<file path="src/rtl/alu_arbiter_if.sv">
// alu_arbiter_if: request/response handshake bundle for the two alu_arbiter ports.
interface alu_arbiter_if #(parameter int W = 16);
  logic         req0_valid, req0_ready, rsp0_valid, rsp0_ready;
  logic         req1_valid, req1_ready, rsp1_valid, rsp1_ready;
  logic [W-1:0] req0_a, req0_b, rsp0_data;
  logic [W-1:0] req1_a, req1_b, rsp1_data;
  modport master (
    output req0_valid, req0_a, req0_b, rsp0_ready,
    output req1_valid, req1_a, req1_b, rsp1_ready,
    input  req0_ready, rsp0_valid, rsp0_data,
    input  req1_ready, rsp1_valid, rsp1_data
  );
  modport slave (
    input  req0_valid, req0_a, req0_b, rsp0_ready,
    input  req1_valid, req1_a, req1_b, rsp1_ready,
    output req0_ready, rsp0_valid, rsp0_data,
    output req1_ready, rsp1_valid, rsp1_data
  );
endinterface

</file>
<file path="src/rtl/alu_arbiter.sv">
// alu_arbiter: shares one combinational ALU between two requesters, one op in flight.
// Define ALU_ARB_RR_EN for round-robin arbitration; otherwise port 0 has fixed priority.
module alu_arbiter #(
  parameter int W       = 16,
  parameter int ALU_LAT = 1
) (
  input  logic          clk,
  input  logic          rst_n,
  alu_arbiter_if.slave  bus,
  output logic [W-1:0]  alu_a,
  output logic [W-1:0]  alu_b,
  input  logic [W-1:0]  alu_out,
  output logic          busy
);
  localparam logic [1:0] IDLE = 2'd0;
  localparam logic [1:0] EXEC = 2'd1;
  localparam logic [1:0] RESP = 2'd2;
  localparam logic [3:0] LAT_M1 = 4'(ALU_LAT - 1);
  logic [1:0]   state;
  logic [3:0]   cnt;
  logic         owner, last, g1, idle;
  logic [W-1:0] op_a, op_b, res;
`ifdef ALU_ARB_RR_EN
  assign g1 = bus.req1_valid && (!bus.req0_valid || !last);
`else
  logic unused_last;
  assign unused_last = last;
  assign g1 = bus.req1_valid && !bus.req0_valid;
`endif
  // Ready is gated by rst_n so every output reads 0 while reset is held.
  assign idle           = rst_n && state == IDLE;
  assign bus.req0_ready = idle && bus.req0_valid && !g1;
  assign bus.req1_ready = idle && g1;
  assign bus.rsp0_valid = state == RESP && !owner;
  assign bus.rsp1_valid = state == RESP && owner;
  assign bus.rsp0_data  = res;
  assign bus.rsp1_data  = res;
  assign alu_a          = op_a;
  assign alu_b          = op_b;
  assign busy           = state != IDLE;
  always_ff @(posedge clk or negedge rst_n)
    if (!rst_n) begin
      state <= IDLE;
      cnt   <= '0;
      owner <= 1'b0;
      last  <= 1'b1;
      op_a  <= '0;
      op_b  <= '0;
      res   <= '0;
    end else
      case (state)
        IDLE: if (bus.req0_valid || bus.req1_valid) begin
          op_a  <= g1 ? bus.req1_a : bus.req0_a;
          op_b  <= g1 ? bus.req1_b : bus.req0_b;
          owner <= g1;
          cnt   <= LAT_M1;
          state <= EXEC;
        end
        EXEC: if (cnt != '0) cnt <= cnt - 4'd1;
        else begin
          res   <= alu_out;
          state <= RESP;
        end
        RESP: if (owner ? bus.rsp1_ready : bus.rsp0_ready) begin
          last  <= owner;
          state <= IDLE;
        end
        default: state <= IDLE;
      endcase
endmodule
</file>
<file path="src/flat_wrapper.sv">
// flat-port wrapper written by rule: the top's interface ports become plain ports
module alu_arbiter_flat 
#(
  parameter int W       = 16,
  parameter int ALU_LAT = 1
)
  (clk, rst_n, alu_a, alu_b, alu_out, busy, bus_req0_valid, bus_req0_a, bus_req0_b, bus_rsp0_ready, bus_req1_valid, bus_req1_a, bus_req1_b, bus_rsp1_ready, bus_req0_ready, bus_rsp0_valid, bus_rsp0_data, bus_req1_ready, bus_rsp1_valid, bus_rsp1_data);
  alu_arbiter_if #(.W(W)) bus_i ();
  input  logic clk;
  input  logic rst_n;
  output logic [W-1:0] alu_a;
  output logic [W-1:0] alu_b;
  input  logic [W-1:0] alu_out;
  output logic busy;
  input wire logic [$bits(bus_i.req0_valid)-1:0] bus_req0_valid;
  input wire logic [$bits(bus_i.req0_a)-1:0] bus_req0_a;
  input wire logic [$bits(bus_i.req0_b)-1:0] bus_req0_b;
  input wire logic [$bits(bus_i.rsp0_ready)-1:0] bus_rsp0_ready;
  input wire logic [$bits(bus_i.req1_valid)-1:0] bus_req1_valid;
  input wire logic [$bits(bus_i.req1_a)-1:0] bus_req1_a;
  input wire logic [$bits(bus_i.req1_b)-1:0] bus_req1_b;
  input wire logic [$bits(bus_i.rsp1_ready)-1:0] bus_rsp1_ready;
  output wire logic [$bits(bus_i.req0_ready)-1:0] bus_req0_ready;
  output wire logic [$bits(bus_i.rsp0_valid)-1:0] bus_rsp0_valid;
  output wire logic [$bits(bus_i.rsp0_data)-1:0] bus_rsp0_data;
  output wire logic [$bits(bus_i.req1_ready)-1:0] bus_req1_ready;
  output wire logic [$bits(bus_i.rsp1_valid)-1:0] bus_rsp1_valid;
  output wire logic [$bits(bus_i.rsp1_data)-1:0] bus_rsp1_data;
  assign bus_i.req0_valid = bus_req0_valid;
  assign bus_i.req0_a = bus_req0_a;
  assign bus_i.req0_b = bus_req0_b;
  assign bus_i.rsp0_ready = bus_rsp0_ready;
  assign bus_i.req1_valid = bus_req1_valid;
  assign bus_i.req1_a = bus_req1_a;
  assign bus_i.req1_b = bus_req1_b;
  assign bus_i.rsp1_ready = bus_rsp1_ready;
  assign bus_req0_ready = bus_i.req0_ready;
  assign bus_rsp0_valid = bus_i.rsp0_valid;
  assign bus_rsp0_data = bus_i.rsp0_data;
  assign bus_req1_ready = bus_i.req1_ready;
  assign bus_rsp1_valid = bus_i.rsp1_valid;
  assign bus_rsp1_data = bus_i.rsp1_data;
  alu_arbiter #(.W(W), .ALU_LAT(ALU_LAT)) u_core (.clk(clk), .rst_n(rst_n), .bus(bus_i), .alu_a(alu_a), .alu_b(alu_b), .alu_out(alu_out), .busy(busy));
endmodule
</file>
<file path="config.mk">
export PLATFORM = asap7
export DESIGN_NAME = alu_arbiter_flat
export DESIGN_NICKNAME = d
export VERILOG_FILES = /design/src/rtl/alu_arbiter_if.sv /design/src/rtl/alu_arbiter.sv /design/src/flat_wrapper.sv
export SDC_FILE = /design/constraint.sdc
export NUM_CORES = 1
export LEC_CHECK = 0
export BUFFER_PORTS_ARGS = -buffer_cell BUFx2_ASAP7_75t_R
export CORE_ASPECT_RATIO = 1.5
export CORE_MARGIN = 1
export CORE_UTILIZATION = 54
export CORNER = TC
export CTS_CLUSTER_DIAMETER = 10
export DETAILED_ROUTE_END_ITERATION = 16
export PLACE_DENSITY = 0.87
export SKIP_LAST_GASP = 1
export SYNTH_ARGS = -nofsm -noshare
export SYNTH_HDL_FRONTEND = slang
export SYNTH_SLANG_ARGS = --single-unit
</file>
<file path="constraint.sdc">
# times in ps, capacitances in fF
create_clock -name clk -period 510 [get_ports clk]
set_clock_uncertainty 15 [all_clocks]
set_input_delay 25.5 -clock clk [delete_from_list [all_inputs] [get_ports clk]]
set_output_delay 25.5 -clock clk [all_outputs]
set_load 10 [all_outputs]
</file>
<file path="asap7_excerpts/config.mk">
# Excerpt of asap7/config.mk
# A value set with ?= is a default, which the design's own settings replace.
export DONT_USE_CELLS          = *x1p*_ASAP7* *xp*_ASAP7*
export DONT_USE_CELLS          += SDF* ICG*
export IO_PLACER_H             ?= M4
export IO_PLACER_V             ?= M5
export MIN_ROUTING_LAYER       ?= M2
export MIN_CLK_ROUTING_LAYER   ?= M4
export MAX_ROUTING_LAYER       ?= M7
</file>
<file path="asap7_excerpts/tech.lef">
# Excerpt of asap7/lef/asap7_tech_1x_201209.lef
LAYER M2
  TYPE ROUTING ;
  DIRECTION HORIZONTAL ;
  WIDTH 0.018 ;
  PITCH 0.045 0.036 ;
END M2
LAYER M3
  TYPE ROUTING ;
  DIRECTION VERTICAL ;
  PITCH 0.036 ;
  WIDTH 0.018 ;
END M3
LAYER M4
  TYPE ROUTING ;
  DIRECTION HORIZONTAL ;
  PITCH 0.048 ;
  WIDTH 0.024 ;
END M4
LAYER M5
  TYPE ROUTING ;
  DIRECTION VERTICAL ;
  PITCH 0.048 ;
  WIDTH 0.024 ;
END M5
LAYER M6
  TYPE ROUTING ;
  DIRECTION HORIZONTAL ;
  PITCH 0.064 ;
  WIDTH 0.032 ;
END M6
LAYER M7
  TYPE ROUTING ;
  DIRECTION VERTICAL ;
  PITCH 0.064 ;
  WIDTH 0.032 ;
  TYPE ROUTING ;
  DIRECTION VERTICAL ;
END M7
# Excerpt of asap7/lef/asap7sc7p5t_28_R_1x_220121a.lef
SITE asap7sc7p5t
  CLASS CORE ;
  SIZE 0.054 BY 0.270 ;
END asap7sc7p5t
</file>
<file path="asap7_excerpts/setRC.tcl">
# Excerpt of asap7/setRC.tcl
# kohm/um and fF/um, for estimates until the routed wires are extracted.
set_layer_rc -layer M2 -resistance 4.62311E-02 -capacitance 1.84542E-01
set_layer_rc -layer M3 -resistance 3.63251E-02 -capacitance 1.53955E-01
set_layer_rc -layer M4 -resistance 2.03083E-02 -capacitance 1.89434E-01
set_layer_rc -layer M5 -resistance 1.93005E-02 -capacitance 1.71593E-01
set_layer_rc -layer M6 -resistance 1.18619E-02 -capacitance 1.76146E-01
set_layer_rc -layer M7 -resistance 1.25311E-02 -capacitance 1.47030E-01
set_wire_rc -signal -resistance 3.23151E-02 -capacitance 1.73323E-01
set_wire_rc -clock -resistance 5.13971E-02 -capacitance 1.44549E-01
</file>
<file path="asap7_excerpts/cells.lib">
/* Parts of the Liberty data used for synthesis and timing (excerpt, values as in the source).
   Cells: for some kinds of gate, the type with the most instances after synthesis of the first run.
   It also covers part of the worst setup path after layout of the first run. Some of that path's
   arcs have their delay table, in full. Of an arc's conditions, only those that set its delay on
   the path are kept. The other tables are samples, cut to their first index points. All files have
   the units and conditions of the first. Other cells, attributes and tables are omitted. */
/* asap7/lib/NLDM/asap7sc7p5t_INVBUF_RVT_TT_nldm_220122.lib.gz */
library (asap7sc7p5t_INVBUF_RVT_TT_nldm_211120) {
  delay_model : table_lookup;
  capacitive_load_unit (1,ff);
  leakage_power_unit : "1pW";
  time_unit : "1ps";
  voltage_unit : "1V";
  input_threshold_pct_fall : 50;
  input_threshold_pct_rise : 50;
  nom_temperature : 25;
  nom_voltage : 0.7;
  output_threshold_pct_fall : 50;
  output_threshold_pct_rise : 50;
  slew_lower_threshold_pct_fall : 10;
  slew_lower_threshold_pct_rise : 10;
  slew_upper_threshold_pct_fall : 90;
  slew_upper_threshold_pct_rise : 90;
  operating_conditions (PVT_0P7V_25C) {
    process : 1;
    temperature : 25;
    voltage : 0.7;
  }
  cell (INVx1_ASAP7_75t_R) {
    area : 0.04374;
    leakage_power () {
      value : 51.1588;
    }
    pin (Y) {
      direction : output;
      function : "!A";
    }
    pin (A) {
      direction : input;
      capacitance : 0.619928;
      rise_capacitance : 0.619928;
      fall_capacitance : 0.619647;
    }
  }
}
/* asap7/lib/NLDM/asap7sc7p5t_OA_RVT_TT_nldm_211120.lib.gz */
library (asap7sc7p5t_OA_RVT_TT_nldm_211120) {
  lu_table_template (delay_template_7x7_x1) {
    variable_1 : input_net_transition;
    variable_2 : total_output_net_capacitance;
  }
  cell (OA21x2_ASAP7_75t_R) {
    area : 0.10206;
    leakage_power () {
      value : 177.822;
    }
    pin (Y) {
      direction : output;
      function : "(A1 * B) + (A2 * B)";
    }
    pin (A1) {
      direction : input;
      capacitance : 0.554684;
      rise_capacitance : 0.547145;
      fall_capacitance : 0.554684;
    }
    pin (A2) {
      direction : input;
      capacitance : 0.584891;
      rise_capacitance : 0.583924;
      fall_capacitance : 0.584891;
    }
    pin (B) {
      direction : input;
      capacitance : 0.572654;
      rise_capacitance : 0.572654;
      fall_capacitance : 0.565111;
    }
  }
  cell (OAI21x1_ASAP7_75t_R) {
    area : 0.11664;
    pin (Y) {
      direction : output;
      function : "(!A1 * !A2) + (!B)";
      timing () {
        related_pin : "B";
        timing_sense : negative_unate;
        timing_type : combinational;
        when : "(!A1 * A2)";
        cell_rise (delay_template_7x7_x1) {
          index_1 ("5, 10, 20, 40, 80, 160, 320");
          index_2 ("0.72, 1.44, 2.88, 5.76, 11.52, 23.04, 46.08");
          values ( \
            "5.88369, 7.38164, 10.3578, 16.1743, 27.6714, 50.6539, 96.2304", \
            "7.60253, 9.22537, 12.1412, 17.976, 29.5605, 52.441, 97.9558", \
            "10.0604, 12.2765, 15.8883, 21.7398, 33.3176, 56.1454, 101.611", \
            "13.3827, 16.5399, 21.5145, 29.0774, 40.9278, 63.4128, 109.339", \
            "17.9001, 22.2885, 29.1687, 39.7426, 55.1024, 79.0053, 123.973", \
            "23.9921, 30.0369, 39.4875, 54.3169, 75.889, 107.361, 154.853", \
            "32.6278, 40.5544, 53.4187, 73.6242, 103.975, 147.918, 211.22" \
          );
        }
      }
    }
    pin (A1) {
      direction : input;
      capacitance : 1.1124;
      rise_capacitance : 1.1124;
      fall_capacitance : 1.09705;
    }
    pin (A2) {
      direction : input;
      capacitance : 0.952497;
      rise_capacitance : 0.952497;
      fall_capacitance : 0.952422;
    }
    pin (B) {
      direction : input;
      capacitance : 1.25069;
      rise_capacitance : 1.24855;
      fall_capacitance : 1.25069;
    }
  }
}
/* asap7/lib/NLDM/asap7sc7p5t_SEQ_RVT_TT_nldm_220123.lib */
library (asap7sc7p5t_SEQ_RVT_TT_nldm_220123) {
  lu_table_template (delay_template_7x7) {
    variable_1 : input_net_transition;
    variable_2 : total_output_net_capacitance;
  }
  power_lut_template (passive_power_template_7x1) {
    variable_1 : input_transition_time;
  }
  cell (DFFASRHQNx1_ASAP7_75t_R) {
    area : 0.37908;
    leakage_power () {
      value : 288.555;
    }
    pin (QN) {
      direction : output;
      function : "IQN";
      timing () {
        related_pin : "CLK";
        timing_sense : non_unate;
        timing_type : rising_edge;
        cell_fall (delay_template_7x7) {
          index_1 ("5, 10, 20, 40, 80, 160, 320");
          index_2 ("0.72, 1.44, 2.88, 5.76, 11.52, 23.04, 46.08");
          values ( \
            "52.3163, 58.133, 67.2161, 80.6453, 102.26, 141.037, 216.121", \
            "54.0278, 59.8579, 68.9454, 82.3745, 103.994, 142.767, 217.848", \
            "57.3852, 63.2169, 72.3062, 85.7377, 107.359, 146.133, 221.215", \
            "63.0432, 68.8819, 77.9739, 91.4094, 113.046, 151.79, 226.828", \
            "71.2421, 77.1001, 86.1947, 99.6339, 121.274, 160.028, 235.072", \
            "82.509, 88.3227, 97.4044, 110.844, 132.466, 171.227, 246.26", \
            "97.6352, 103.419, 112.47, 125.896, 147.549, 186.348, 261.403" \
          );
        }
      }
    }
    pin (CLK) {
      direction : input;
      capacitance : 0.462899;
      rise_capacitance : 0.462899;
      fall_capacitance : 0.461096;
      internal_power () {
        when : "(!D * !RESETN * !SETN * !QN)";
        rise_power (passive_power_template_7x1) {
          index_1 ("5, 10, 20");
          values ( \
            "0.267014, 0.264108, 0.259228" \
          );
        }
      }
    }
    pin (D) {
      direction : input;
      capacitance : 0.561679;
      rise_capacitance : 0.561679;
      fall_capacitance : 0.558755;
    }
    pin (RESETN) {
      direction : input;
      capacitance : 0.73979;
      rise_capacitance : 0.73979;
      fall_capacitance : 0.737324;
    }
    pin (SETN) {
      direction : input;
      capacitance : 1.07945;
      rise_capacitance : 1.07724;
      fall_capacitance : 1.07945;
    }
    ff (IQN,IQNN) {
      clear : "!SETN";
      clocked_on : "CLK";
      next_state : "!D";
      preset : "!RESETN";
    }
  }
}
/* asap7/lib/NLDM/asap7sc7p5t_SIMPLE_RVT_TT_nldm_211120.lib.gz */
library (asap7sc7p5t_SIMPLE_RVT_TT_nldm_211120) {
  cell (AND3x1_ASAP7_75t_R) {
    area : 0.08748;
    leakage_power () {
      value : 100.76;
    }
    pin (Y) {
      direction : output;
      function : "(A * B * C)";
    }
    pin (A) {
      direction : input;
      capacitance : 0.589755;
      rise_capacitance : 0.589102;
      fall_capacitance : 0.589755;
    }
    pin (B) {
      direction : input;
      capacitance : 0.553015;
      rise_capacitance : 0.553015;
      fall_capacitance : 0.541101;
    }
    pin (C) {
      direction : input;
      capacitance : 0.55229;
      rise_capacitance : 0.55229;
      fall_capacitance : 0.539277;
    }
  }
}
</file>
**Yosys cells after proc, flatten, opt, wreduce, memory -nomap -nowiden**

Index checks and enable logic that the tools add are counted.

- Reduce and logical (&&, ||, !) cells: 19
- Multiplexer cells: 10
- Bitwise logic cells: 1
- Equal/unequal tests: 6
- Add/sub/neg operators: 1

Operator list:

| cell | number |
|---|---|
| 16-bit 2-to-1 mux | 2 |
| 4-bit 2-to-1 mux | 2 |
| 4-bit one-hot mux with 2 select lines | 1 |
| 1-bit logical AND | 7 |
| 2-bit 2-to-1 mux | 3 |
| 2-bit != test (second input constant) | 3 |
| 2-bit one-hot mux with 3 select lines | 1 |
| 3-bit AND reduction | 2 |
| 2-bit AND reduction | 2 |
| 2-bit nonzero test | 2 |
| 4-bit nonzero test | 1 |
| 4-bit by 1-bit subtractor with 4-bit output (second input constant) | 1 |
| 1-bit logical NOT | 3 |
| 2-bit by 1-bit equality test with 1-bit output (second input constant) | 1 |
| 2-bit equality test (second input constant) | 1 |
| 2-bit logical NOT | 1 |
| 2-bit by 1-bit != test with 1-bit output (second input constant) | 1 |
| 1-bit logical OR | 1 |
| 1-bit 2-to-1 mux | 1 |
| 1-bit inverter | 1 |

- Flip-flop bits (word level): 55
- Output and inout bits: 69
- Logic and storage cells: 43
- Bits of input ports: 86

**Depth between registers and ports, before layout**

Gate-level depths: netlist of the first run.

- Depth in word-level cells: 4
- Mapped depth: 6
- Depth with buffers taken out: 3

**Worst setup path after synthesis of the first run**

No wires, ideal clock.

- Kind: reg2reg
- Start point: reg u_core.state[1]
- End point: reg u_core.cnt[0]
- Slack: 263.3 ps
- Data required time: 467.1 ps
- Data arrival time: 203.7 ps
- Clock period less this slack: 246.7 ps
- Cell stages (with the launch flop): 6
- Library setup time: 27.9 ps
- Path buffers: 2
- Cells stage by stage: DFFASRHQNx1 > OA211x2 > BUFx6f > BUFx6f > AO21x1 > OAI21x1

- Cells in the longest elaborated chain, start to end: 3
- Elaborated cells between the ends (all ways): 7
- Those cells by class: 3 x eq/ne; 1 x mux; 3 x reduce/logical

Ends and longest elaborated chain:

| item | line | source |
|---|---|---|
| from (decl) | alu_arbiter.sv:19 | `logic [1:0] state;` |
| from (signal assigned) | alu_arbiter.sv:43 | `state <= IDLE;` |
| from (signal assigned) | alu_arbiter.sv:57 | `state <= EXEC;` |
| from (signal assigned) | alu_arbiter.sv:62 | `state <= RESP;` |
| 2-bit by 1-bit equality test with 1-bit output / 2-bit logical NOT (equally long branches) | alu_arbiter.sv:51 | `case (state)` |
| 2-bit by 1-bit != test with 1-bit output (no source line), or another cell as far along | n/a |  |
| 3-bit AND reduction (no source line) | n/a |  |
| to (signal assigned) | alu_arbiter.sv:59 | `EXEC: if (cnt != '0) cnt <= cnt - 4'd1;` |
| to (decl) | alu_arbiter.sv:20 | `logic [3:0] cnt;` |

Several ways; a longest one is shown, not always the timed one.
A chain may end at the register's enable or synchronous reset.

**Final worst setup path of the first run**

- Start point: reg u_core.state[1]
- End point: reg u_core.op_a[10] (netlist: u_core.alu_a[10])

- Cells in the longest elaborated chain, start to end: 2

Ends and longest elaborated chain:

| item | line | source |
|---|---|---|
| 2-bit logical NOT | alu_arbiter.sv:51 |  |
| 2-bit AND reduction (no source line) | n/a |  |
| to (signal assigned) | alu_arbiter.sv:53 | `op_a <= g1 ? bus.req1_a : bus.req0_a;` |
| to (decl) | alu_arbiter.sv:22 | `logic [W-1:0] op_a, op_b, res;` |

Every way passes these cells.

**Cells and area after synthesis of the first run, for the excerpt's cell types**

Instances and area:

| cell type | number | area of all instances (µm²) |
|---|---|---|
| INVx1 | 58 | 2.537 |
| DFFASRHQNx1 | 55 | 20.849 |
| AND3x1 | 36 | 3.149 |
| OA21x2 | 33 | 3.368 |
| OAI21x1 | 3 | 0.350 |
| types not in the excerpt (17) | 167 | 19.202 |
| total | 352 | 49.455 |

**Worst setup path after layout of the first run, arc by arc**

Loads are pin plus wire capacitance. Wire resistance can move a delay away from a plain table lookup.

- Kind: reg2reg
- Clock arrival at the launching flip-flop: 59.9 ps

Arcs:

| cell type | arc | edge in and out | wire delay to the input (ps) | slew at the input (ps) | fanout | load (fF) | arc delay (ps) | output arrival (ps) |
|---|---|---|---|---|---|---|---|---|
| DFFASRHQNx1 | CLK to QN | rise to fall | 0.0 | 31.0 | 11 | 8.07 | 96.8 | 156.8 |
| AND2x2 | A to Y | fall to fall | 0.9 | 74.9 | 5 | 3.99 | 46.1 | 203.9 |
| OAI21x1 | B to Y | fall to rise | 0.4 | 20.7 | 19 | 19.66 | 48.2 | 252.4 |
| BUFx3 | A to Y | rise to rise | 1.3 | 191.9 | 15 | 16.01 | 64.0 | 317.7 |
| OA31x2 | A1 to Y | rise to rise | 4.5 | 58.1 | 1 | 0.78 | 41.5 | 363.7 |
| BUFx2 | A to Y | rise to rise | 0.1 | 11.4 | 1 | 1.08 | 18.5 | 382.3 |

- Data arrival time: 382.5 ps
- Data required time: 540.1 ps
- Slack: 157.6 ps

==> impl_metrics.py, run 1 <==
metrics = {
    "run": {
        "drv_cap": 0,
    },
    "grt": {
        "grt_max_degree": 56,
        "grt_pass1_wl_um": 2066,
        "first_global_vias": 4449,
        "track_usage_pct": 11.72,
        "grt-ovfl-total": 0,
    },
    "floorplan": {
        "initial_cell_density_of_the_core_pct": 54.78,
        "ios": 155,
        "die_w_um": 9.813,
        "dieArea_um2": 134.6,
        "die-height_um": 13.72,
        "floorplan.rows": 43,
        "core_area_um2": 90.28,
    },
    "clock_network": {
        "clkSinkCount": 55,
        "cts-buffers-inserted": 5,
        "cts-hold-fix-buffers": 100,
        "clk_transition_reported_paths_ps": 31,
        "cts.htree.levels": 2,
        "post_cts.resized_instances": 0,
        "tritoncts_clock_tree": "built",
        "total_setup_buffers_inserted_after_cts": 0,
        "clkLatencyLatePin_ps": 60,
        "clock-root-buffer": "BUFx4",
        "clock_path_buffers": 2,
    },
    "synthesis": {
        "synthesis.area_um2": 49.46,
        "synthCells": 352,
        "yosys_register_bits": 55,
        "yosys_warnings": 1,
        "synth.yosys.seq_area_share_pct": 42.16,
        "synthArstFlopShare_pct": 100.0,
        "syn-mean-instance-area_um2": 0.1405,
        "ys_types": 22,
        "ys_dominant_reg_cell": "DFFASRHQNx1",
    },
    "pwr": {
        "comb_power_share_pct": 71.1,
        "sw_power_mw": 0.5467,
        "switching_share_pct": 52.29,
        "p_int_mw": 0.4987,
        "clkPwrFrac_pct": 6.0,
        "vdd_drop_max_mv": 7.325,
        "seq_power_share_pct": 22.9,
        "power_density_nw_per_um2": 14730,
        "leakage_nw": 48.45,
    },
    "setup_path": {
        "worst-r2r-setup-slack_ps": 158,
        "critical_path.n_buffers_inverters": 2,
        "max_stage_delay_ps": 97,
        "cp.arrival_ps": 382,
        "critPathSlowestCell": "DFFASRHQNx1",
        "timing.critical_path.from": "u_core.state[1]$_DFFE_PN0P_",
        "worstPathCellList": "AND2x2 -> OAI21x1 -> BUFx3 -> OA31x2 -> BUFx2",
        "r2r.worst_path.cells": 5,
        "criticalPathCategory": "flip-flop to flip-flop",
        "critical_path.reg2reg.startpoint": "u_core.state[1]$_DFFE_PN0P_",
        "critical_path.startpoint_type": "flip-flop",
        "cp_top_family": "flip-flops",
        "critPathCaptureType": "flip-flop",
        "critical_path_cell_count": 5,
        "worstReg2RegEnd": "u_core.alu_a[10]$_DFFE_PN0P_",
        "worst_setup_path_endpoint": "u_core.alu_a[10]$_DFFE_PN0P_",
        "timing.critical_path.fanout_max": 19,
        "required_ps": 540,
    },
    "placement": {
        "place.port_buffers": 154,
        "post_dp_hpwl_um": 856.3,
        "final_replace_weighted_congestion": 0.5314,
    },
    "sta": {
        "max_freq_mhz": 2838,
        "final-hold-violation-count": 0,
        "setup_tns_ps": 0,
        "min_period_over_period_pct": 69.09,
        "period_needed_ps": 352.4,
        "worst_pin_slew_ps": 243.4,
        "relSlewSlack_pct": 23.93,
        "grt_setup_unrepaired": "no",
        "finalMaxSlewViolations": 0,
        "final_count_of_negative_setup_slack_endpoints": 0,
    },
    "routing": {
        "drt_iter0_drc": 96,
        "vias_after_detailed_routing": 4701,
        "drt-pass1-iter-count": 4,
        "remaining_drc_errors": 0,
        "antenna_left": 0,
        "routed_wl_um": 1446,
        "route.detailed.vias_per_inst": 6.493,
        "wl_per_cell_um": 1.997,
    },
    "final_layout": {
        "drive_gt1_share_pct": 59.25,
        "area_growth_pct": 43.49,
        "num_antenna_cells": 0,
        "fin_util_pct": 78.60,
        "highest_count_cells_in_the_layout_ignoring_fill_and_taps": "BUFx2, INVx1, DFFASRHQNx1, TIEHIx1, AND3x1",
        "layout_commonest_cell": "BUFx2",
        "nets": 723,
    },
    "outcome": {
        "status": "completed",
    },
    "hold_path": {
        "min_delay_path_depth": 4,
        "min-delay-path-class": "input port to flip-flop",
    },
}
-- kinds of logic (layout without fill, tap and decap cells) --
group	count (synthesis)	after routing	share of synthesized area, %
AOI/OAI and AO/OA	91	91	26.21
buffers and inverters	103	335	12.74
DFF	55	55	42.16
other	1	55	0.08844
and+or+nand+nor	102	102	18.81
-- synthesized netlist by cell type (2+ instances only) --
library cell	number	area (um^2)
OR3x1	4	0.3499
AND4x1	21	2.143
BUFx2	32	2.333
AND3x1	36	3.149
OR2x2	32	2.799
BUFx6f	5	0.7290
DFFASRHQNx1	55	20.85
AND2x2	2	0.1750
NAND2x1	4	0.3499
BUFx3	8	0.6998
OA21x2	33	3.368
AO21x1	19	1.662
OAI21x1	3	0.3499
INVx1	58	2.537
OA31x2	32	6.998
AOI211x1	2	0.3499
-- per-layer routing --
metal  wire length (um)  up-vias  global-route usage (%)
M1                    -     1681                       -
M2                  418     2470                   21.10
M3                  767      455                   26.47
M4                  176       95                   4.551
M5                   85        0                   4.537
M6                    0        0                       0
M7                    0        -                       0
-- power groups by stage --
| stage | Combinational [mW] | Clock [mW] | Sequential (mW) |
|---|---|---|---|
| after floorplan | 0.587 | 0 | 0.234 |
| after global placement | 0.664 | 0 | 0.240 |
| after detailed placement | 0.671 | 0 | 0.242 |
| after CTS | 0.732 | 0.0621 | 0.237 |
| after global routing | 0.762 | 0.0659 | 0.242 |
| final | 0.743 | 0.0631 | 0.239 |
-- per-stage QoR --
step	worst slack (ps)	power [mW]	area (um^2)	cells	hold WS, ps
2_1_floorplan	263.3	0.8218	51.82	406	-10.66
3_3_place_gp	180.0	0.9041	62.14	605	42.02
3_5_place_dp	174.2	0.9125	62.14	605	42.77
4_1_cts	166.6	1.031	70.16	713	1.314
5_1_grt	153.0	1.069	70.96	724	0.02413
6_report	157.6	1.045	70.96	724	1.386
-- cell type report --
cell class	instances	area [um^2]
multi-input combinational	193	22.26
sequential	55	20.85
timing repair buffer	269	19.67
fill	397	19.32
inverter	58	2.537
tap	86	2.508
tie	55	2.406
clock buffer	6	0.5832
clock inverter	2	0.1458
-- worst min-delay path: stages --
cell and delay, ps:
BUFx2 15, OA21x2 16, OA31x2 22, BUFx2 17
-- state kept, by name (all words and copies together), names as in the netlist --
register              cells
u_core.alu_a             16
u_core.cnt                4
u_core.bus.rsp0_data     16
u_core.alu_b             16
u_core.state              2
u_core.owner              1
-- worst min-delay path by stage --
| stage | slack, ps | from | to |
|---|---|---|---|
| after floorplan | -11 | rst_n | u_core.alu_a[0]$_DFFE_PN0P_ |
| after global placement | 42 | bus_rsp1_ready | u_core.state[1]$_DFFE_PN0P_ |
| after detailed placement | 43 | bus_rsp1_ready | u_core.state[1]$_DFFE_PN0P_ |
| after CTS | 1 | bus_req0_a[11] | u_core.alu_a[11]$_DFFE_PN0P_ |
| after global routing | 0.02 | bus_req0_a[7] | u_core.alu_a[7]$_DFFE_PN0P_ |
| final | 1 | bus_req0_a[8] | u_core.alu_a[8]$_DFFE_PN0P_ |
Power figures use the tool's default switching activity.
==> inputs of run 2 (changes only) <==
- ABC_AREA: not set -> 1
- CORE_UTILIZATION: 54 -> 50
- PLACE_DENSITY: 0.87 -> 0.83
- clock period: 510 -> 370 ps (I/O delays scaled with it)
==> impl_metrics.py, run 2 <==
metrics = {
    "synthesis": {
        "post_synth_fa_ha_maj_area_fraction_pct": 0,
        "yosysTopAreaCellShare_pct": 45.28,
        "yosys_register_bits": 55,
        "synthesis.area_um2": 46.04,
        "most_used_standard_cell_by_instance_count_after_synthesis": "INVx1",
        "ys_top_cells_by_area": "DFFASRHQNx1, OAI22x1, NOR2x1, OAI21x1, INVx1",
        "synth_xor_xnor_area_share_pct": 0,
        "synth.top_cells.by_count": "INVx1, DFFASRHQNx1, NOR2x1",
        "synth.yosys.seq_area_share_pct": 45.28,
        "ys_dominant_reg_cell": "DFFASRHQNx1",
        "basic_gate_share_of_the_synthesized_area_counting_and_or_nand_and_nor_cells_pct": 16.47,
        "ys_types": 21,
        "synth_comb_area_leader": "compound AO/OA/AOI/OAI gates",
        "synthArstFlopShare_pct": 100.0,
        "syn-mean-instance-area_um2": 0.1471,
        "synth_compound_gate_area_share_pct": 24.19,
        "yosys_warnings": 1,
        "post_synthesis_cell_type_with_the_largest_combined_area": "DFFASRHQNx1",
        "synthCells": 313,
    },
    "pwr": {
        "switching_share_pct": 55.75,
        "leakage_nw": 56.19,
        "vdd_drop_max_mv": 11.51,
        "clkPwrFrac_pct": 6.7,
        "comb_power_share_pct": 68.1,
        "seq_power_share_pct": 25.2,
        "power_density_nw_per_um2": 19270,
        "p_int_mw": 0.6640,
        "sw_power_mw": 0.8365,
        "overall_power_after_layout_mw": 1.501,
    },
    "sta": {
        "setup_tns_ps": 0,
        "worst_pin_slew_ps": 197.4,
        "max_freq_mhz": 3288,
        "final_count_of_negative_setup_slack_endpoints": 0,
        "min_period_over_period_pct": 82.20,
        "grt_setup_unrepaired": "no",
        "hold-worst-slack_ps": 0.2208,
        "final-hold-violation-count": 0,
        "setup_ws_post_layout_ps": 65.87,
        "period_needed_ps": 304.1,
        "relSlewSlack_pct": 38.30,
        "finalMaxSlewViolations": 0,
    },
    "placement": {
        "final_replace_weighted_congestion": 0.5692,
        "placement.setup.worst_slack_ps": 88.32,
        "post_dp_hpwl_um": 779.3,
        "dpl.cell_count": 581,
        "place.port_buffers": 154,
    },
    "clock_network": {
        "cts-buffers-inserted": 5,
        "tritoncts_clock_tree": "built",
        "post_cts.resized_instances": 0,
        "clkLatencyLatePin_ps": 60,
        "total_setup_buffers_inserted_after_cts": 0,
        "clock_path_buffers": 2,
        "cts.htree.levels": 2,
        "cts-hold-fix-buffers": 119,
        "clk_transition_reported_paths_ps": 29,
        "clkSinkCount": 55,
        "clock-root-buffer": "BUFx4",
    },
    "setup_path": {
        "cp.arrival_ps": 335,
        "required_ps": 401,
        "critical_path.startpoint_type": "flip-flop",
        "critPathCaptureType": "flip-flop",
        "cp_top_family": "flip-flops",
        "critical_path.n_buffers_inverters": 2,
        "max_stage_delay_ps": 83,
        "worstPathCellList": "NAND2x2 -> NOR2x2 -> BUFx6f -> OAI21x1 -> OAI22x1 -> BUFx2",
        "critPathSlowestCell": "DFFASRHQNx1",
        "criticalPathCategory": "flip-flop to flip-flop",
        "timing.critical_path.fanout_max": 30,
    },
    "floorplan": {
        "ios": 155,
        "die_w_um": 9.835,
        "floorplan.rows": 43,
        "dieArea_um2": 135.3,
        "die-height_um": 13.75,
        "initial_cell_density_of_the_core_pct": 51.00,
        "core_area_um2": 90.28,
    },
    "routing": {
        "routed_wl_um": 1465,
        "antenna_left": 0,
        "vias_after_detailed_routing": 4740,
        "drt-pass1-iter-count": 4,
        "route.detailed.vias_per_inst": 5.690,
        "drt_iter0_drc": 65,
        "wl_per_cell_um": 1.759,
        "remaining_drc_errors": 0,
    },
    "final_layout": {
        "num_antenna_cells": 0,
        "nFillCells": 334,
        "multiInputGateArea_um2": 18.72,
        "final-seq-area_um2": 20.85,
        "layout_commonest_cell": "BUFx2",
        "post_layout_nonfiller_instances": 833,
        "nets": 832,
        "area_growth_pct": 69.12,
        "drive_gt1_share_pct": 57.03,
        "highest_count_cells_in_the_layout_ignoring_fill_and_taps": "BUFx2, INVx1, DFFASRHQNx1, TIEHIx1, NOR2x1",
    },
    "outcome": {
        "status": "completed",
    },
    "grt": {
        "grt_pass1_wl_um": 1862,
        "grt-ovfl-total": 0,
        "grt_max_degree": 56,
        "first_global_vias": 4025,
        "track_usage_pct": 10.53,
    },
    "hold_path": {
        "min-delay-path-class": "input port to flip-flop",
    },
    "run": {
        "drv_cap": 0,
    },
}
-- run 2: cell types whose count changed in the layout (fill, tap and decap cells not counted), moves of 31 or more --
cell	before	now
BUFx2	266	398
OAI22x1	0	32
OA31x2	32	0
AND3x1	36	2
OA21x2	33	0
OR2x2	32	0
NOR2x1	0	51
OAI21x1	3	34
-- run 2: cell families after synthesis --
kind of cell,Yosys count
simple gates,78
flops,55
compound gates,88
other cells,1
buf+inv,91
-- run 2: path summary, 6_finish.rpt --
| path | start | end | slack (ps) | depth (start not counted) |
|---|---|---|---|---|
| setup / recovery | u_core.state[0]$_DFFE_PN0P_ | u_core.alu_b[7]$_DFFE_PN0P_ | 66 | 6 |
| hold / removal | bus_req0_b[12] | u_core.alu_b[12]$_DFFE_PN0P_ | 0.2 | 5 |
| setup reg to reg | u_core.state[0]$_DFFE_PN0P_ | u_core.alu_b[7]$_DFFE_PN0P_ | 66 | 6 |
| hold reg to reg | u_core.bus.rsp0_data[2]$_DFFE_PN0P_ | u_core.bus.rsp0_data[2]$_DFFE_PN0P_ | 41 | 1 |
| max in group asynchronous | rst_n | u_core.bus.rsp0_data[8]$_DFFE_PN0P_ | 295 | 3 |
| min in group asynchronous | rst_n | u_core.alu_b[5]$_DFFE_PN0P_ | 13 | 3 |
-- run 2: stage by stage --
step	cell area, um^2	utilization, %
5_1_grt	77.87	86.26
3_5_place_dp	59.12	65.49
2_1_floorplan	48.41	-
6_report	77.87	86.26
3_3_place_gp	59.12	65.49
4_1_cts	68.76	76.16
-- run 2: worst reg2reg max path: stages (launching register included) --
cell	delay [ps]
DFFASRHQNx1	83
NAND2x2	21
NOR2x2	42
BUFx6f	55
OAI21x1	36
OAI22x1	16
BUFx2	24
-- run 2: layout make-up --
class | instances | area share (%)
repair buffers | 404 | 38.23
flip-flops and latches | 55 | 26.77
multi-input cells | 166 | 24.04
inverters | 59 | 3.408
well taps | 86 | 3.220
tie cells | 55 | 3.089
clock buffers | 7 | 1.142
clock inverters | 1 | 0.09362
-- run 2: power by group through the flow --
stage	clock network, mW	logic (mW)	registers (mW)
2_1_floorplan	0	0.788	0.369
3_3_place_gp	0	0.879	0.377
3_5_place_dp	0	0.885	0.378
4_1_cts	0.102	0.954	0.372
5_1_grt	0.107	1.05	0.382
6_report	0.101	1.02	0.378
-- run 2: metal layers --
metal	wire, um	up-vias	track usage (%)
M1	-	1783	-
M2	386	2461	19.08
M3	833	370	23.91
M4	129	126	3.308
M5	116	0	4.778
M6	0	0	0
M7	0	-	0
==> inputs of run 3 (changes only) <==
- clock period: 370 -> 320 ps (I/O delays scaled with it)
==> impl_metrics.py, run 3 (synthesis gave the netlist of run 2 again) <==
metrics = {
    "clock_network": {
        "tritoncts_clock_tree": "built",
        "clock_path_buffers": 2,
        "clkSinkCount": 55,
        "clkLatencyLatePin_ps": 61,
        "clk_transition_reported_paths_ps": 32,
        "cts.htree.levels": 2,
        "cts-buffers-inserted": 5,
        "post_cts.resized_instances": 0,
        "clock-root-buffer": "BUFx4",
    },
    "placement": {
        "dpl.cell_count": 585,
        "placement.setup.worst_slack_ps": 51.70,
        "post_dp_hpwl_um": 812.2,
        "place.port_buffers": 154,
        "final_replace_weighted_congestion": 0.5581,
    },
    "sta": {
        "setup_tns_ps": 0,
        "max_freq_mhz": 3437,
        "relSlewSlack_pct": 49.63,
        "min_period_over_period_pct": 90.93,
        "finalMaxSlewViolations": 0,
        "worst_pin_slew_ps": 161.2,
        "period_needed_ps": 291.0,
        "grt_setup_unrepaired": "no",
        "final_count_of_negative_setup_slack_endpoints": 0,
        "setup_ws_post_layout_ps": 29.02,
        "final-hold-violation-count": 0,
    },
    "routing": {
        "detailroute.wirelength.m4_um": 138,
        "remaining_drc_errors": 0,
        "drt-pass1-iter-count": 4,
        "routed_wl_um": 1479,
        "route.m3.wl_um": 840,
        "drt_iter0_drc": 52,
        "route.detailed.vias_per_inst": 5.715,
        "vias_after_detailed_routing": 4801,
        "antenna_left": 0,
        "wl_per_cell_um": 1.761,
        "route.layer.m2.wl_um": 393,
    },
    "final_layout": {
        "layout_commonest_cell": "BUFx2",
        "drive_gt1_share_pct": 57.43,
        "area_growth_pct": 70.45,
        "post_layout_nonfiller_instances": 840,
        "highest_count_cells_in_the_layout_ignoring_fill_and_taps": "BUFx2, INVx1, DFFASRHQNx1, TIEHIx1, NOR2x1",
        "multiInputGateArea_um2": 18.72,
        "nFillCells": 328,
        "final-seq-area_um2": 20.85,
        "fin_util_pct": 86.93,
        "num_antenna_cells": 0,
        "nets": 839,
    },
    "setup_path": {
        "cp.arrival_ps": 318,
        "critical_path.reg2reg.startpoint": "u_core.cnt[2]$_DFFE_PN0P_",
        "critical_path.startpoint_type": "flip-flop",
        "timing.critical_path.from": "u_core.cnt[2]$_DFFE_PN0P_",
        "required_ps": 347,
        "criticalPathCategory": "flip-flop to flip-flop",
        "timing.critical_path.fanout_max": 13,
        "critPathCaptureType": "flip-flop",
    },
    "floorplan": {
        "floorplan.rows": 43,
        "die_w_um": 9.835,
        "dieArea_um2": 135.3,
        "core_area_um2": 90.28,
        "initial_cell_density_of_the_core_pct": 51.00,
        "ios": 155,
        "die-height_um": 13.75,
    },
    "grt": {
        "track_usage_pct": 10.83,
        "first_global_vias": 4130,
        "grt-ovfl-total": 0,
        "grt_max_degree": 56,
        "grt_pass1_wl_um": 1912,
    },
    "pwr": {
        "power_density_nw_per_um2": 22160,
        "overall_power_after_layout_mw": 1.739,
        "leakage_nw": 57.03,
        "vdd_drop_max_mv": 13.37,
    },
    "hold_path": {
        "min_from": "alu_out[5]",
        "min-delay-path-class": "input port to flip-flop",
    },
    "run": {
        "drv_cap": 0,
    },
    "outcome": {
        "status": "completed",
    },
}
[run 3: layout make-up]
class / count / share of cell area, %
clock inverters: 2 / 0.2229
tie cells: 55 / 3.065
well taps: 86 / 3.195
multi-input cells: 166 / 23.85
clock buffers: 6 / 0.9103
repair buffers: 411 / 38.81
inverters: 59 / 3.381
flip-flops and latches: 55 / 26.57
[run 3: final timing paths]
kind / cells after the start / endpoint / slack, ps
setup / recovery: 7 / u_core.bus.rsp0_data[8]$_DFFE_PN0P_ / 29
setup reg to reg: 7 / u_core.bus.rsp0_data[8]$_DFFE_PN0P_ / 29
max in group asynchronous: 3 / u_core.alu_a[6]$_DFFE_PN0P_ / 246
hold / removal: 6 / u_core.bus.rsp0_data[5]$_DFFE_PN0P_ / 4
min in group asynchronous: 3 / u_core.alu_b[3]$_DFFE_PN0P_ / 9
hold reg to reg: 1 / u_core.bus.rsp0_data[10]$_DFFE_PN0P_ / 42
[run 3: power by group]
part           total (mW)  switching [mW]  internal, mW  leakage (nW)
clock network       0.113          0.0681        0.0450          1.11
logic                1.19           0.815         0.375          46.2
registers           0.436          0.0882         0.347          9.68
total                1.74           0.972         0.767          57.0
[run 3: what timing repair did]
action                                 4_1_cts  5_1_grt
setup buffers                                0        0
hold buffers                               121      126
endpoints found under the hold margin      105       90
[run 3: per-stage QoR]
| step | instance area (um^2) | hold WS (ps) |
|---|---|---|
| finish | 78.48 | 4.451 |
| global placement | 59.59 | 24.72 |
| detailed placement | 59.59 | 25.71 |
| CTS | 69.30 | -42.58 |
| global route | 78.48 | 2.066 |
| floorplan | 48.41 | -20.16 |
[run 3: worst max-delay path, cell delays in order, from the launching register on]
cell,delay (ps)
DFFASRHQNx1,82
NAND2x1,36
NOR2x2,18
NAND2x2,35
BUFx6f,38
NOR2x1,14
BUFx2,21
AOI21x1,11
[run 3: metal layers]
metal	share of wire, %	GRT usage, %	up-vias
M7	0	0	-
M6	0	0	0
M5	7.2	5.655	0
M4	9.3	2.741	120
M3	57	24.71	425
M2	27	19.40	2459
M1	-	-	1797
